--- config.mk ---
export PLATFORM = ihp-sg13g2
export DESIGN_NAME = serial_twos_comp_engine
export DESIGN_NICKNAME = d
export VERILOG_FILES = /design/src/rtl/stc_pkg.sv /design/src/rtl/stc_shift_reg.sv /design/src/rtl/serial_twos_comp_engine.sv
export SDC_FILE = /design/constraint.sdc
export NUM_CORES = 1
export LEC_CHECK = 0
export BUFFER_PORTS_ARGS = -buffer_cell sg13g2_buf_2
export CAP_MARGIN = 10
export CORE_MARGIN = 22
export CORE_UTILIZATION = 30
export CTS_CLUSTER_SIZE = 5
export DETAILED_ROUTE_END_ITERATION = 12
export PLACE_DENSITY = 0.49
export RECOVER_POWER = 50
export SYNTH_ARGS = -nofsm -noshare
export SYNTH_HDL_FRONTEND = slang
export SYNTH_SLANG_ARGS = --single-unit
export TNS_END_PERCENT = 50
--- constraint.sdc ---
create_clock -name clk -period 0.8 [get_ports clk]
set_input_delay 0.04 -clock clk [delete_from_list [all_inputs] [get_ports clk]]
set_output_delay 0.04 -clock clk [all_outputs]
set_load 0.1 [all_outputs]
--- src/rtl/stc_pkg.sv ---
// Shared types and constants for the serial two's-complement engine.
// The optional parallel result port is enabled by defining STC_PARALLEL_OUT_EN.
package stc_pkg;

   typedef enum logic [1:0] {
      STC_IDLE  = 2'd0,
      STC_SHIFT = 2'd1,
      STC_DONE  = 2'd2
   } stc_state_e;

   localparam logic STC_MODE_NEG = 1'b0;
   localparam logic STC_MODE_ABS = 1'b1;

   // Abs mode negates only negative operands; negate mode always negates.
   function automatic logic stc_neg_sel(input logic mode, input logic sign);
      return (mode == STC_MODE_ABS) ? sign : 1'b1;
   endfunction

endpackage

--- src/rtl/stc_shift_reg.sv ---
// Load/shift-right register with serial input at the MSB, asynchronous active-low reset.
// The full parallel output exists only when STC_PARALLEL_OUT_EN is defined.
module stc_shift_reg #(
   parameter int WIDTH = 8
) (
   input  logic             clk,
   input  logic             reset_b,
   input  logic             i_load,
   input  logic             i_shift,
   input  logic             i_sin,
   input  logic [WIDTH-1:0] i_data,
   output logic             o_lsb
`ifdef STC_PARALLEL_OUT_EN
   ,
   output logic [WIDTH-1:0] o_q
`endif
);

   logic [WIDTH-1:0] r_q;

   always_ff @(posedge clk or negedge reset_b) begin
      if (!reset_b) begin
         r_q <= '0;
      end else if (i_load) begin
         r_q <= i_data;
      end else if (i_shift) begin
         r_q <= {i_sin, r_q[WIDTH-1:1]};
      end
   end

   assign o_lsb = r_q[0];
`ifdef STC_PARALLEL_OUT_EN
   assign o_q   = r_q;
`endif

endmodule

--- src/rtl/serial_twos_comp_engine.sv ---
// Serial two's-complement negate/abs engine: parallel load, LSB-first serial result.
// Define STC_PARALLEL_OUT_EN to add the registered parallel result port.
module serial_twos_comp_engine
   import stc_pkg::*;
#(
   parameter int WIDTH = 8
) (
   input  logic             clk,
   input  logic             reset_b,
   input  logic             start,
   input  logic             mode,
   input  logic [WIDTH-1:0] data,
   output logic             busy,
   output logic             bit_valid,
   output logic             bit_out,
   output logic             done,
   output logic             ovf
`ifdef STC_PARALLEL_OUT_EN
   ,
   output logic [WIDTH-1:0] result
`endif
);

   localparam int CNT_W = $clog2(WIDTH);
   localparam logic [CNT_W-1:0] LAST_CNT = CNT_W'(WIDTH - 1);
   localparam logic [WIDTH-1:0] MIN_NEG  = {1'b1, {(WIDTH-1){1'b0}}};

   localparam logic [1:0] S_IDLE  = STC_IDLE;
   localparam logic [1:0] S_SHIFT = STC_SHIFT;
   localparam logic [1:0] S_DONE  = STC_DONE;

   logic [1:0]       r_state;
   logic [CNT_W-1:0] r_cnt;
   logic             r_seen;
   logic             r_neg;
   logic             r_ovf;

   logic             w_accept;
   logic             w_in_shift;
   logic             w_last;
   logic             w_neg_next;
   logic             w_sr_lsb;
   logic             w_bit;

   assign w_accept   = (r_state == S_IDLE) && start;
   assign w_in_shift = (r_state == S_SHIFT);
   assign w_last     = w_in_shift && (r_cnt == LAST_CNT);
   assign w_neg_next = stc_neg_sel(mode, data[WIDTH-1]);
   // Bits up to and including the first 1 pass through; every later bit is inverted.
   assign w_bit      = w_sr_lsb ^ (r_seen & r_neg);

`ifdef STC_PARALLEL_OUT_EN
   logic [WIDTH-1:0] w_sr;
   logic [WIDTH-1:0] r_result;
`endif

   stc_shift_reg #(
      .WIDTH (WIDTH)
   ) u_shift_reg (
      .clk     (clk),
      .reset_b (reset_b),
      .i_load  (w_accept),
      .i_shift (w_in_shift),
      .i_sin   (w_bit),
      .i_data  (data),
      .o_lsb   (w_sr_lsb)
`ifdef STC_PARALLEL_OUT_EN
      ,
      .o_q     (w_sr)
`endif
   );

   always_ff @(posedge clk or negedge reset_b) begin
      if (!reset_b) begin
         r_state <= S_IDLE;
         r_cnt   <= '0;
         r_seen  <= 1'b0;
         r_neg   <= 1'b0;
         r_ovf   <= 1'b0;
      end else begin
         case (r_state)
            S_IDLE: begin
               if (start) begin
                  r_seen  <= 1'b0;
                  r_cnt   <= '0;
                  r_neg   <= w_neg_next;
                  r_ovf   <= w_neg_next && (data == MIN_NEG);
                  r_state <= S_SHIFT;
               end
            end
            S_SHIFT: begin
               r_seen <= r_seen | w_sr_lsb;
               r_cnt  <= r_cnt + CNT_W'(1);
               if (w_last) begin
                  r_state <= S_DONE;
               end
            end
            S_DONE: begin
               r_state <= S_IDLE;
            end
            default: begin
               r_state <= S_IDLE;
            end
         endcase
      end
   end

`ifdef STC_PARALLEL_OUT_EN
   // Capture the register's post-shift value so result is valid in the done cycle.
   always_ff @(posedge clk or negedge reset_b) begin
      if (!reset_b) begin
         r_result <= '0;
      end else if (w_last) begin
         r_result <= {w_bit, w_sr[WIDTH-1:1]};
      end
   end

   assign result = r_result;
`endif

   assign busy      = (r_state != S_IDLE);
   assign bit_valid = w_in_shift;
   assign bit_out   = w_in_shift && w_bit;
   assign done      = (r_state == S_DONE);
   assign ovf       = (r_state == S_DONE) && r_ovf;

endmodule

==> results.py, run 1 <==
metrics = {
    "status": {
        "status": "finished with violations",
        "violations": "negative setup slack",
    },
    "critical_path": {
        "r2r_start": "r_state[0]$_DFFE_PN0P_",
        "crit_arrival_ps": 940,
        "crit_path_frequent_cell": "buf_8",
        "critPathLaunchType": "flip-flop",
        "end_kind": "flip-flop",
        "slowest_delay_ps": 200,
        "cp_max_fo": 3,
        "crit_type": "flip-flop to flip-flop",
        "crit_start": "r_state[0]$_DFFE_PN0P_",
        "cp_slowest_cell": "dfrbpq_2",
        "cp.required_ps": 870,
        "rr_worst_depth": 7,
        "cp_cell_sequence": "nor2b_2 -> buf_8 -> buf_1 -> buf_8 -> nor2b_1 -> nor2_1 -> a22oi_1",
    },
    "sta": {
        "min_period_over_period": 1.091,
        "worst_slew_pin_slew_ps": 220.8,
        "drv_fanout": 0,
        "clock_skew_ps": 1.831,
        "setup_viol": 7,
        "period_needed_ps": 872.8,
        "rsz0062_at_grt": "true",
        "maxSlewViolCount": 0,
        "maxSlewHeadroom": 0.9120,
        "postLayoutSetupSlackWorst_ps": -72.79,
        "finalHoldViolations": 0,
        "max_freq_ghz": 1.146,
    },
    "floorplanning": {
        "die_w_um": 111.8,
        "die_height_um": 111.8,
        "initial_utilization": 0.3175,
        "dieArea_um2": 12510,
        "core-area_um2": 4349,
        "num_rows": 17,
        "ios": 17,
        "nWellTaps": 0,
    },
    "placement": {
        "postPlaceCellArea_um2": 1638,
        "pre_cts_ws_ps": -41.20,
        "io_buffers": 16,
        "dp_hpwl_um": 2002,
        "routabilityCongestion": 0.5138,
    },
    "power": {
        "power_frac_seq": 0.431,
        "switching_share": 0.3080,
        "p_leak_nw": 165.5,
        "p_switching_mw": 1.238,
        "p_int_mw": 2.781,
        "vdd_ir_drop_max_v": 0.01508,
        "cellPowerDensity_nw_per_um2": 2098,
        "p_clk_frac": 0.087,
        "p_comb_frac": 0.482,
        "p_total_mw": 4.019,
    },
    "logic_synthesis": {
        "synthDistinctLibCells": 20,
        "synth.largest_area_cell": "dfrbpq_1",
        "synth_top_area_frac": 0.5678,
        "ys_top_cells_by_area": "dfrbpq_1 57%, nand2_1 7.9%, a22oi_1 5.5%",
        "yosysWarnings": 1,
        "synthCells": 76,
        "synth-seq-cells": 16,
        "syn-cell-area_um2": 1381,
        "synthesis.nets": 88,
        "synth-seq-area-share": 0.5678,
        "avgSynthCellArea_um2": 18.17,
    },
    "layout": {
        "num-fill-cells": 271,
        "multi_input_area_um2": 522.5,
        "antenna_cells": 0,
        "final_util": 0.4406,
        "area_delta_synth_final_pct": 38.77,
        "nets": 128,
        "design_area_um2": 1916,
        "drive_above_1_share": 0.3675,
        "seqCellArea_um2": 787.5,
    },
    "detailed_routing": {
        "wl_metal3_um": 1320,
        "vias": 652,
        "ant_nets": 0,
        "drtIter0Drc": 19,
        "wl_metal4_um": 58,
        "wl_um": 2627,
        "post_drt_wl_per_cell_um": 22.45,
        "drt-metal2-wl_um": 1247,
        "drtPass1Iterations": 4,
        "viasPerCell": 5.573,
        "drcViolationCount": 0,
    },
    "grt": {
        "grt_antenna_before_repair": 0,
        "grtUsageTotal": 0.03205,
        "grt_start_max_net_pins": 9,
        "grt_overflow": 0,
        "grt_pass1_wl_um": 4132,
        "grt_pass1_vias": 678,
    },
    "flow_run": {
        "maxCapViolCount": 0,
    },
    "clocking": {
        "ctsHoldBuffers": 0,
        "cts.sinks": 16,
        "clockBufferDepth": 2,
        "cts.clk_slew.worst_paths_ps": 50,
        "cts_buffers": 5,
        "cts-root-buf": "buf_2",
        "cts_tree": "done",
        "insertion_delay_ps": 190,
        "h-tree-depth": 2,
    },
    "worst_hold_path": {
        "hp-class": "input pin to flip-flop",
        "min_from": "data[2]",
        "whs_path_depth": 3,
    },
}
-- critical path, delay by kind of cell, from the launching register on --
family / cells / cell delay [ps]
buffers and inverters: 3 / 260
DFF: 1 / 200
and+or+nand+nor: 3 / 230
AOI/OAI and AO/OA: 1 / 60
-- cell usage after synthesis --
cell,count
nor2_1,6
nor2_2,1
xor2_1,1
xnor2_1,2
a21o_1,1
nor4_1,2
nand2_1,15
mux2_1,1
and2_1,2
buf_8,3
a22oi_1,7
nor2b_2,1
inv_1,5
nand3b_1,1
nand3_1,3
o21ai_1,2
mux2_2,1
dfrbpq_1,16
nor2b_1,3
a21oi_1,3
-- final timing paths --
kind / end / slack (ps)
setup / recovery: u_shift_reg.r_q[7]$_DFFE_PN0P_ / -70
min in group asynchronous: u_shift_reg.r_q[5]$_DFFE_PN0P_ / 200
hold / removal: u_shift_reg.r_q[2]$_DFFE_PN0P_ / 50
hold reg to reg: r_state[1]$_DFFE_PN0P_ / 300
setup reg to reg: u_shift_reg.r_q[7]$_DFFE_PN0P_ / -70
max in group asynchronous: u_shift_reg.r_q[2]$_DFFE_PN0P_ / 380
-- cells by family (layout without fill, tap and decap cells) --
logic type,count (synthesis),in the layout,synth area share
multiplexers,2,2,0.02760
AND/OR/NAND/NOR,34,34,0.2050
AO/OA/AOI/OAI,13,13,0.09707
XOR/XNOR,3,3,0.03154
buffers and inverters,8,49,0.07097
flip-flops,16,16,0.5678
-- state kept, by name, summed over array words and instances (netlist names) --
signal and flops:
r_state 2, r_cnt 3, r_ovf 1, u_shift_reg.r_q 8
r_seen 1, r_neg 1
-- layout by cell type (no fill, tap or decap) --
cell type	instances
a21o_1	1
a21oi_1	2
a21oi_2	1
a22oi_1	7
and2_2	2
buf_1	14
buf_16	2
buf_2	18
buf_4	2
buf_8	8
dfrbpq_1	14
dfrbpq_2	2
inv_1	4
inv_4	1
mux2_1	1
mux2_2	1
nand2_1	12
nand2_2	3
nand3_1	3
nand3b_1	1
nor2_1	6
nor2_2	1
nor2b_1	2
nor2b_2	2
nor4_1	2
o21ai_1	2
xnor2_1	2
xor2_1	1
-- metrics by stage --
stage	hold WS [ps]	setup TNS, ps	std cells
6_report	45.84	-298.2	117
5_1_grt	25.25	-895.7	117
4_1_cts	41.44	-201.8	113
3_5_place_dp	239.3	-80.89	100
3_3_place_gp	239.9	-0.1109	100
2_1_floorplan	137.0	-192.1	76
-- power groups by stage --
stage	logic (mW)	clock network, mW	registers, mW
global placement	1.52	0	1.74
floorplan	1.04	0	1.70
finish	1.94	0.351	1.73
detailed placement	1.53	0	1.74
global route	2.06	0.395	1.75
CTS	1.80	0.359	1.73
-- routing by layer --
metal   track usage  part of all wire  vias up
Metal1            -                 -      348
Metal4            0             0.022        0
Metal2      0.07071              0.47      290
Metal5            0                 0        -
Metal3      0.05876              0.50       14
-- cell type report --
| class | count | share of cell area |
|---|---|---|
| inverter | 5 | 0.01705 |
| multi-input combinational | 52 | 0.2727 |
| sequential | 16 | 0.4110 |
| clock buffer | 8 | 0.03504 |
| timing repair buffer | 36 | 0.2642 |
-- timing repair --
| item | CTS | global route |
|---|---|---|
| pin swaps | 0 | 8 |
| setup endpoints to repair | 13 | 20 |
| endpoints found under the hold margin | 0 | 0 |
| resized for setup | 10 | 10 |
| setup buffers | 5 | 5 |
No activity file was read; power rests on OpenSTA's default activity.
==> run 2, diff against run 1 <==
--- a/config.mk
+++ b/config.mk
@@ -5,11 +5,11 @@
 export SDC_FILE = /design/constraint.sdc
 export NUM_CORES = 1
 export LEC_CHECK = 0
+export ABC_AREA = 1
 export BUFFER_PORTS_ARGS = -buffer_cell sg13g2_buf_2
 export CAP_MARGIN = 10
 export CORE_MARGIN = 22
 export CORE_UTILIZATION = 30
-export CTS_CLUSTER_SIZE = 5
 export DETAILED_ROUTE_END_ITERATION = 12
 export PLACE_DENSITY = 0.49
 export RECOVER_POWER = 50
==> results.py, run 2 <==
metrics = {
    "status": {
        "status": "finished with violations",
        "violations": "negative setup slack",
    },
    "placement": {
        "routabilityCongestion": 0.5026,
        "io_buffers": 16,
        "dp_hpwl_um": 1999,
        "pre_cts_ws_ps": 10.72,
        "dp.cells": 106,
    },
    "clocking": {
        "insertion_delay_ps": 190,
        "cts.clk_slew.worst_paths_ps": 60,
        "cts_buffers": 5,
        "cts-root-buf": "buf_2",
        "cts.sinks": 16,
        "cts_tree": "done",
        "clockBufferDepth": 2,
        "h-tree-depth": 2,
    },
    "sta": {
        "min_period_over_period": 1.085,
        "worst_slew_pin_slew_ps": 201.0,
        "setup_viol": 14,
        "max_freq_ghz": 1.152,
        "drv_fanout": 0,
        "postLayoutSetupSlackWorst_ps": -68.28,
        "period_needed_ps": 868.3,
        "clock_skew_ps": 9.578,
        "finalHoldViolations": 0,
        "maxSlewViolCount": 0,
        "maxSlewHeadroom": 0.9198,
        "finalSetupTns_ps": -524.3,
        "rsz0062_at_grt": "true",
    },
    "critical_path": {
        "cp_max_fo": 4,
        "critPathCapture": "u_shift_reg.r_q[7]$_DFFE_PN0P_",
        "crit_arrival_ps": 940,
        "end_kind": "flip-flop",
        "slowest_delay_ps": 200,
        "crit_family": "simple AND/OR/NAND/NOR gates",
        "cp_slowest_cell": "dfrbpq_2",
        "crit_start": "r_state[0]$_DFFE_PN0P_",
        "cp.depth": 8,
        "r2r_slack_ps": -70,
        "r2r-end": "u_shift_reg.r_q[7]$_DFFE_PN0P_",
        "critPathLaunchType": "flip-flop",
        "crit_type": "flip-flop to flip-flop",
        "r2r_start": "r_state[0]$_DFFE_PN0P_",
        "cp_num_buf_inv": 3,
        "cp_cell_sequence": "buf_1 -> nor2_2 -> nand2_2 -> buf_1 -> buf_1 -> nand2_2 -> nand2_2 -> nand2_1",
        "rr_worst_depth": 8,
        "cp.required_ps": 870,
    },
    "detailed_routing": {
        "drcViolationCount": 0,
        "post_drt_wl_per_cell_um": 22.42,
        "wl_metal3_um": 1245,
        "wl_metal4_um": 24,
        "drtIter0Drc": 35,
        "wl_um": 2892,
        "ant_nets": 0,
        "viasPerCell": 5.209,
        "drt-metal2-wl_um": 1623,
        "vias": 672,
        "drtPass1Iterations": 4,
    },
    "power": {
        "p_total_mw": 3.743,
        "p_int_mw": 2.453,
        "power_frac_seq": 0.466,
        "switching_share": 0.3448,
        "p_clk_frac": 0.095,
        "cellPowerDensity_nw_per_um2": 2011,
        "p_switching_mw": 1.291,
        "p_leak_nw": 162.1,
        "vdd_ir_drop_max_v": 0.007974,
        "p_comb_frac": 0.440,
    },
    "layout": {
        "largest_reg_flops": 8,
        "nets": 140,
        "layout_common_cells": "20 x buf_1, 18 x buf_2, 13 x dfrbpq_1",
        "finalNonFillerCells": 129,
        "reg_top3": "u_shift_reg.r_q x8, r_cnt x3, r_state x2",
        "antenna_cells": 0,
        "num-fill-cells": 275,
        "regMostFlops": "u_shift_reg.r_q",
        "area_delta_synth_final_pct": 37.90,
        "drive_above_1_share": 0.3333,
        "layout_commonest_cell": "buf_1",
    },
    "logic_synthesis": {
        "yosysWarnings": 1,
        "synthCells": 84,
        "avgSynthCellArea_um2": 16.07,
        "synth-seq-cells": 16,
        "synth-seq-area-share": 0.5808,
        "synthesis.nets": 96,
        "synth.largest_area_cell": "dfrbpq_1",
        "synth_commonest_cells": "16 x dfrbpq_1, 14 x inv_1, 11 x nand2_1, 9 x o21ai_1, 7 x a22oi_1",
        "synth_top_area_frac": 0.5808,
        "syn-cell-area_um2": 1350,
        "synth_ff_type": "dfrbpq_1",
        "ys_top_cells_by_area": "dfrbpq_1 58%, o21ai_1 6.0%, nand2_1 5.9%",
        "synth_most_common_cell": "dfrbpq_1",
        "synthDistinctLibCells": 16,
    },
    "flow_run": {
        "maxCapViolCount": 0,
    },
    "grt": {
        "grt_overflow": 0,
        "grt_pass1_vias": 729,
        "grt_start_max_net_pins": 9,
        "grt_antenna_before_repair": 0,
        "grt_pass1_wl_um": 4471,
        "grtUsageTotal": 0.03535,
    },
    "floorplanning": {
        "die_height_um": 111.1,
        "num_rows": 17,
        "dieArea_um2": 12340,
        "die_w_um": 111.1,
        "nWellTaps": 0,
        "core-area_um2": 4287,
        "ios": 17,
        "initial_utilization": 0.3149,
    },
    "worst_hold_path": {
        "hp-class": "input pin to async pin",
    },
}
-- run 2: per-layer routing --
metal,vias to the layer above,GRT usage,part of all wire
Metal1,373,-,-
Metal2,295,0.08615,0.56
Metal3,4,0.05851,0.43
Metal4,0,0,0.0083
Metal5,-,0,0
-- run 2: layout make-up --
class / instances / area (um^2) / share of cell area
Sequential cell: 16 / 789.3 / 0.4240
Multi-Input combinational cell: 50 / 466.3 / 0.2505
Timing Repair Buffer: 38 / 426.4 / 0.2290
Inverter: 17 / 112.5 / 0.06043
Clock buffer: 8 / 67.13 / 0.03606
-- run 2: through the flow --
step,cell area (um^2),utilization,hold WS (ps)
floorplan,1359,-,113.7
global placement,1597,0.3724,185.2
detailed placement,1597,0.3724,180.1
CTS,1745,0.4071,22.17
global route,1862,0.4342,37.08
finish,1862,0.4342,58.34
-- run 2: kinds of logic (layout without fill, tap and decap cells) --
family | Yosys count | in the layout | share of synthesized area
buffers and inverters | 18 | 63 | 0.09007
flip-flops | 16 | 16 | 0.5808
AND/OR/NAND/NOR | 28 | 28 | 0.1721
AO/OA/AOI/OAI | 22 | 22 | 0.1571
-- run 2: how the worst min path moves through the flow --
| stage | from | to | slack (ps) | cells past startpoint |
|---|---|---|---|---|
| finish | reset_b | u_shift_reg.r_q[6]$_DFFE_PN0P_ | 60 | 1 |
| global route | reset_b | u_shift_reg.r_q[6]$_DFFE_PN0P_ | 40 | 1 |
| CTS | reset_b | u_shift_reg.r_q[6]$_DFFE_PN0P_ | 20 | 1 |
| detailed placement | mode | r_neg$_DFFE_PN0P_ | 180 | 2 |
| global placement | mode | r_neg$_DFFE_PN0P_ | 190 | 2 |
| floorplan | mode | r_neg$_DFFE_PN0P_ | 110 | 1 |
-- run 2: power groups by stage --
stage / Combinational (mW) / Clock, mW / Sequential (mW)
detailed placement: 1.34 / 0 / 1.75
finish: 1.65 / 0.355 / 1.74
CTS: 1.44 / 0.370 / 1.74
global route: 1.80 / 0.406 / 1.77
global placement: 1.34 / 0 / 1.75
floorplan: 0.942 / 0 / 1.71
-- run 2: repair_timing --
action                                 in CTS  in global routing
gates cloned                                0                  0
endpoints found under the hold margin       1                  0
resized for setup                           5                 12
setup buffers                               6                  9
pin swaps                                   1                  2
setup endpoints to repair                   6                 16
hold buffers                                1                  0
-- run 2: worst register-to-register path, delay by kind of cell, from the launching register on --
kind | cells | stage delay (ps)
and+or+nand+nor | 5 | 300
buffers and inverters | 3 | 260
DFF | 1 | 200
==> run 3, diff against run 2 <==
--- a/config.mk
+++ b/config.mk
@@ -6,14 +6,13 @@
 export NUM_CORES = 1
 export LEC_CHECK = 0
 export ABC_AREA = 1
-export BUFFER_PORTS_ARGS = -buffer_cell sg13g2_buf_2
 export CAP_MARGIN = 10
 export CORE_MARGIN = 22
 export CORE_UTILIZATION = 30
 export DETAILED_ROUTE_END_ITERATION = 12
-export PLACE_DENSITY = 0.49
+export DONT_BUFFER_PORTS = 1
+export PLACE_DENSITY = 0.45
 export RECOVER_POWER = 50
 export SYNTH_ARGS = -nofsm -noshare
 export SYNTH_HDL_FRONTEND = slang
 export SYNTH_SLANG_ARGS = --single-unit
-export TNS_END_PERCENT = 50
==> results.py, run 3 (synthesis gave the netlist of run 2 again) <==
metrics = {
    "clocking": {
        "cts_buffers": 5,
        "clockBufferDepth": 2,
        "h-tree-depth": 2,
        "cts-root-buf": "buf_2",
        "cts.clk_slew.worst_paths_ps": 60,
        "cts_tree": "done",
        "cts.sinks": 16,
        "insertion_delay_ps": 190,
    },
    "sta": {
        "worst_slew_pin_slew_ps": 250.5,
        "maxSlewViolCount": 0,
        "drv_fanout": 0,
        "min_period_over_period": 1.059,
        "setup_viol": 12,
        "clock_skew_ps": 5.443,
        "period_needed_ps": 846.8,
        "max_freq_ghz": 1.181,
        "postLayoutSetupSlackWorst_ps": -46.82,
        "maxSlewHeadroom": 0.9001,
        "finalHoldViolations": 0,
        "rsz0062_at_grt": "true",
    },
    "critical_path": {
        "crit_start": "r_state[1]$_DFFE_PN0P_",
        "crit_arrival_ps": 910,
        "crit_family": "flip-flops",
        "cp.required_ps": 870,
        "end_kind": "flip-flop",
        "cp_max_fo": 8,
        "r2r_start": "r_state[1]$_DFFE_PN0P_",
        "cp_cell_sequence": "buf_1 -> nor2_2 -> nand2_2 -> inv_2 -> a21oi_1 -> o21ai_1",
        "critPathLaunchType": "flip-flop",
        "cp.depth": 6,
        "crit_type": "flip-flop to flip-flop",
        "slowest_delay_ps": 200,
        "cp_slowest_cell": "dfrbpq_2",
        "rr_worst_depth": 6,
        "cp_num_buf_inv": 2,
    },
    "placement": {
        "routabilityCongestion": 0.5316,
        "io_buffers": 0,
        "pre_cts_ws_ps": -11.44,
        "dp_hpwl_um": 1832,
    },
    "grt": {
        "grt_pass1_vias": 686,
        "grt_antenna_before_repair": 0,
        "grt_start_max_net_pins": 17,
        "grtUsageTotal": 0.03172,
        "grt_pass1_wl_um": 4039,
        "grt_overflow": 0,
    },
    "worst_hold_path": {
        "min_from": "data[7]",
        "hp-class": "input pin to flip-flop",
        "whs_path_depth": 2,
    },
    "floorplanning": {
        "die_w_um": 111.1,
        "initial_utilization": 0.3149,
        "nWellTaps": 0,
        "die_height_um": 111.1,
        "ios": 17,
        "core-area_um2": 4287,
        "dieArea_um2": 12340,
        "num_rows": 17,
    },
    "layout": {
        "final_util": 0.4363,
        "antenna_cells": 0,
        "layout_common_cells": "13 x buf_1, 12 x inv_1, 12 x dlygate4sd3_1, 12 x dfrbpq_1, 11 x nand2_1",
        "reg_top3": "u_shift_reg.r_q x8, r_cnt x3, r_state x2",
        "regMostFlops": "u_shift_reg.r_q",
        "num-fill-cells": 262,
        "largest_reg_flops": 8,
        "layout_commonest_cell": "buf_1",
        "nets": 132,
        "area_delta_synth_final_pct": 38.58,
        "drive_above_1_share": 0.2479,
    },
    "power": {
        "p_total_mw": 3.598,
        "cellPowerDensity_nw_per_um2": 1924,
        "vdd_ir_drop_max_v": 0.01284,
        "p_leak_nw": 164.0,
    },
    "detailed_routing": {
        "wl_um": 2756,
        "post_drt_wl_per_cell_um": 22.78,
        "drtPass1Iterations": 4,
        "wl_metal3_um": 1238,
        "wl_metal4_um": 15,
        "drt-metal2-wl_um": 1501,
        "drcViolationCount": 0,
        "vias": 674,
        "ant_nets": 0,
        "viasPerCell": 5.570,
        "drtIter0Drc": 39,
    },
    "flow_run": {
        "maxCapViolCount": 0,
    },
    "status": {
        "status": "finished with violations",
        "violations": "negative setup slack",
    },
}
run 3: cell types whose count changed in the layout (fill, tap and decap cells not counted), moves of 2 or more:
cell / delta
buf_1: -7
buf_2: -11
buf_8: -3
dlygate4sd3_1: +11
nand2_1: +2
nand2_2: -2
run 3: path summary, 6_finish.rpt:
check | to | slack, ps
setup / recovery | u_shift_reg.r_q[6]$_DFFE_PN0P_ | -50
hold reg to reg | r_cnt[1]$_DFFE_PN0P_ | 290
max in group asynchronous | r_ovf$_DFFE_PN0P_ | 170
setup reg to reg | u_shift_reg.r_q[6]$_DFFE_PN0P_ | -50
min in group asynchronous | u_shift_reg.r_q[2]$_DFFE_PN0P_ | 590
hold / removal | r_neg$_DFFE_PN0P_ | 5
run 3: worst reg2reg max path: cells and delay by family, from the launching register on:
| family | cells | stage delay, ps |
|---|---|---|
| AOI/OAI and AO/OA | 2 | 150 |
| buffers and inverters | 2 | 200 |
| DFF | 1 | 200 |
| and+or+nand+nor | 2 | 180 |
run 3: where the power goes:
part | internal, mW | total (mW) | switching, mW
clock network | 0.166 | 0.359 | 0.193
logic | 0.589 | 1.49 | 0.904
registers | 1.61 | 1.75 | 0.140
run 3: metrics by stage:
stage	setup TNS (ps)	std cells	hold WS (ps)	cell area, um^2
floorplan	-150.0	84	113.7	1361
global placement	-22.75	92	132.3	1504
detailed placement	-11.44	92	129.6	1504
CTS	-140.4	111	3.029	1756
global route	-1336	121	4.922	1871
finish	-289.3	121	5.499	1871
run 3: routing by layer:
metal	up-vias	track usage	part of all wire
Metal5	-	0	0
Metal2	309	0.07828	0.54
Metal4	0	0	0.0054
Metal3	6	0.05178	0.45
Metal1	359	-	-
run 3: what timing repair did:
action / in CTS / in global routing
hold buffers: 9 / 3
resized for setup: 5 / 5
endpoints found under the setup margin: 3 / 15
setup buffers: 2 / 5
endpoints found under the hold margin: 24 / 1
pin swaps: 1 / 3
run 3: cell type report:
cell class | instances | area, um^2 | area share
Clock buffer | 8 | 67.13 | 0.03589
Inverter | 17 | 108.9 | 0.05820
Multi-Input combinational cell | 50 | 459.0 | 0.2454
Sequential cell | 16 | 791.1 | 0.4229
Timing Repair Buffer | 30 | 444.5 | 0.2376
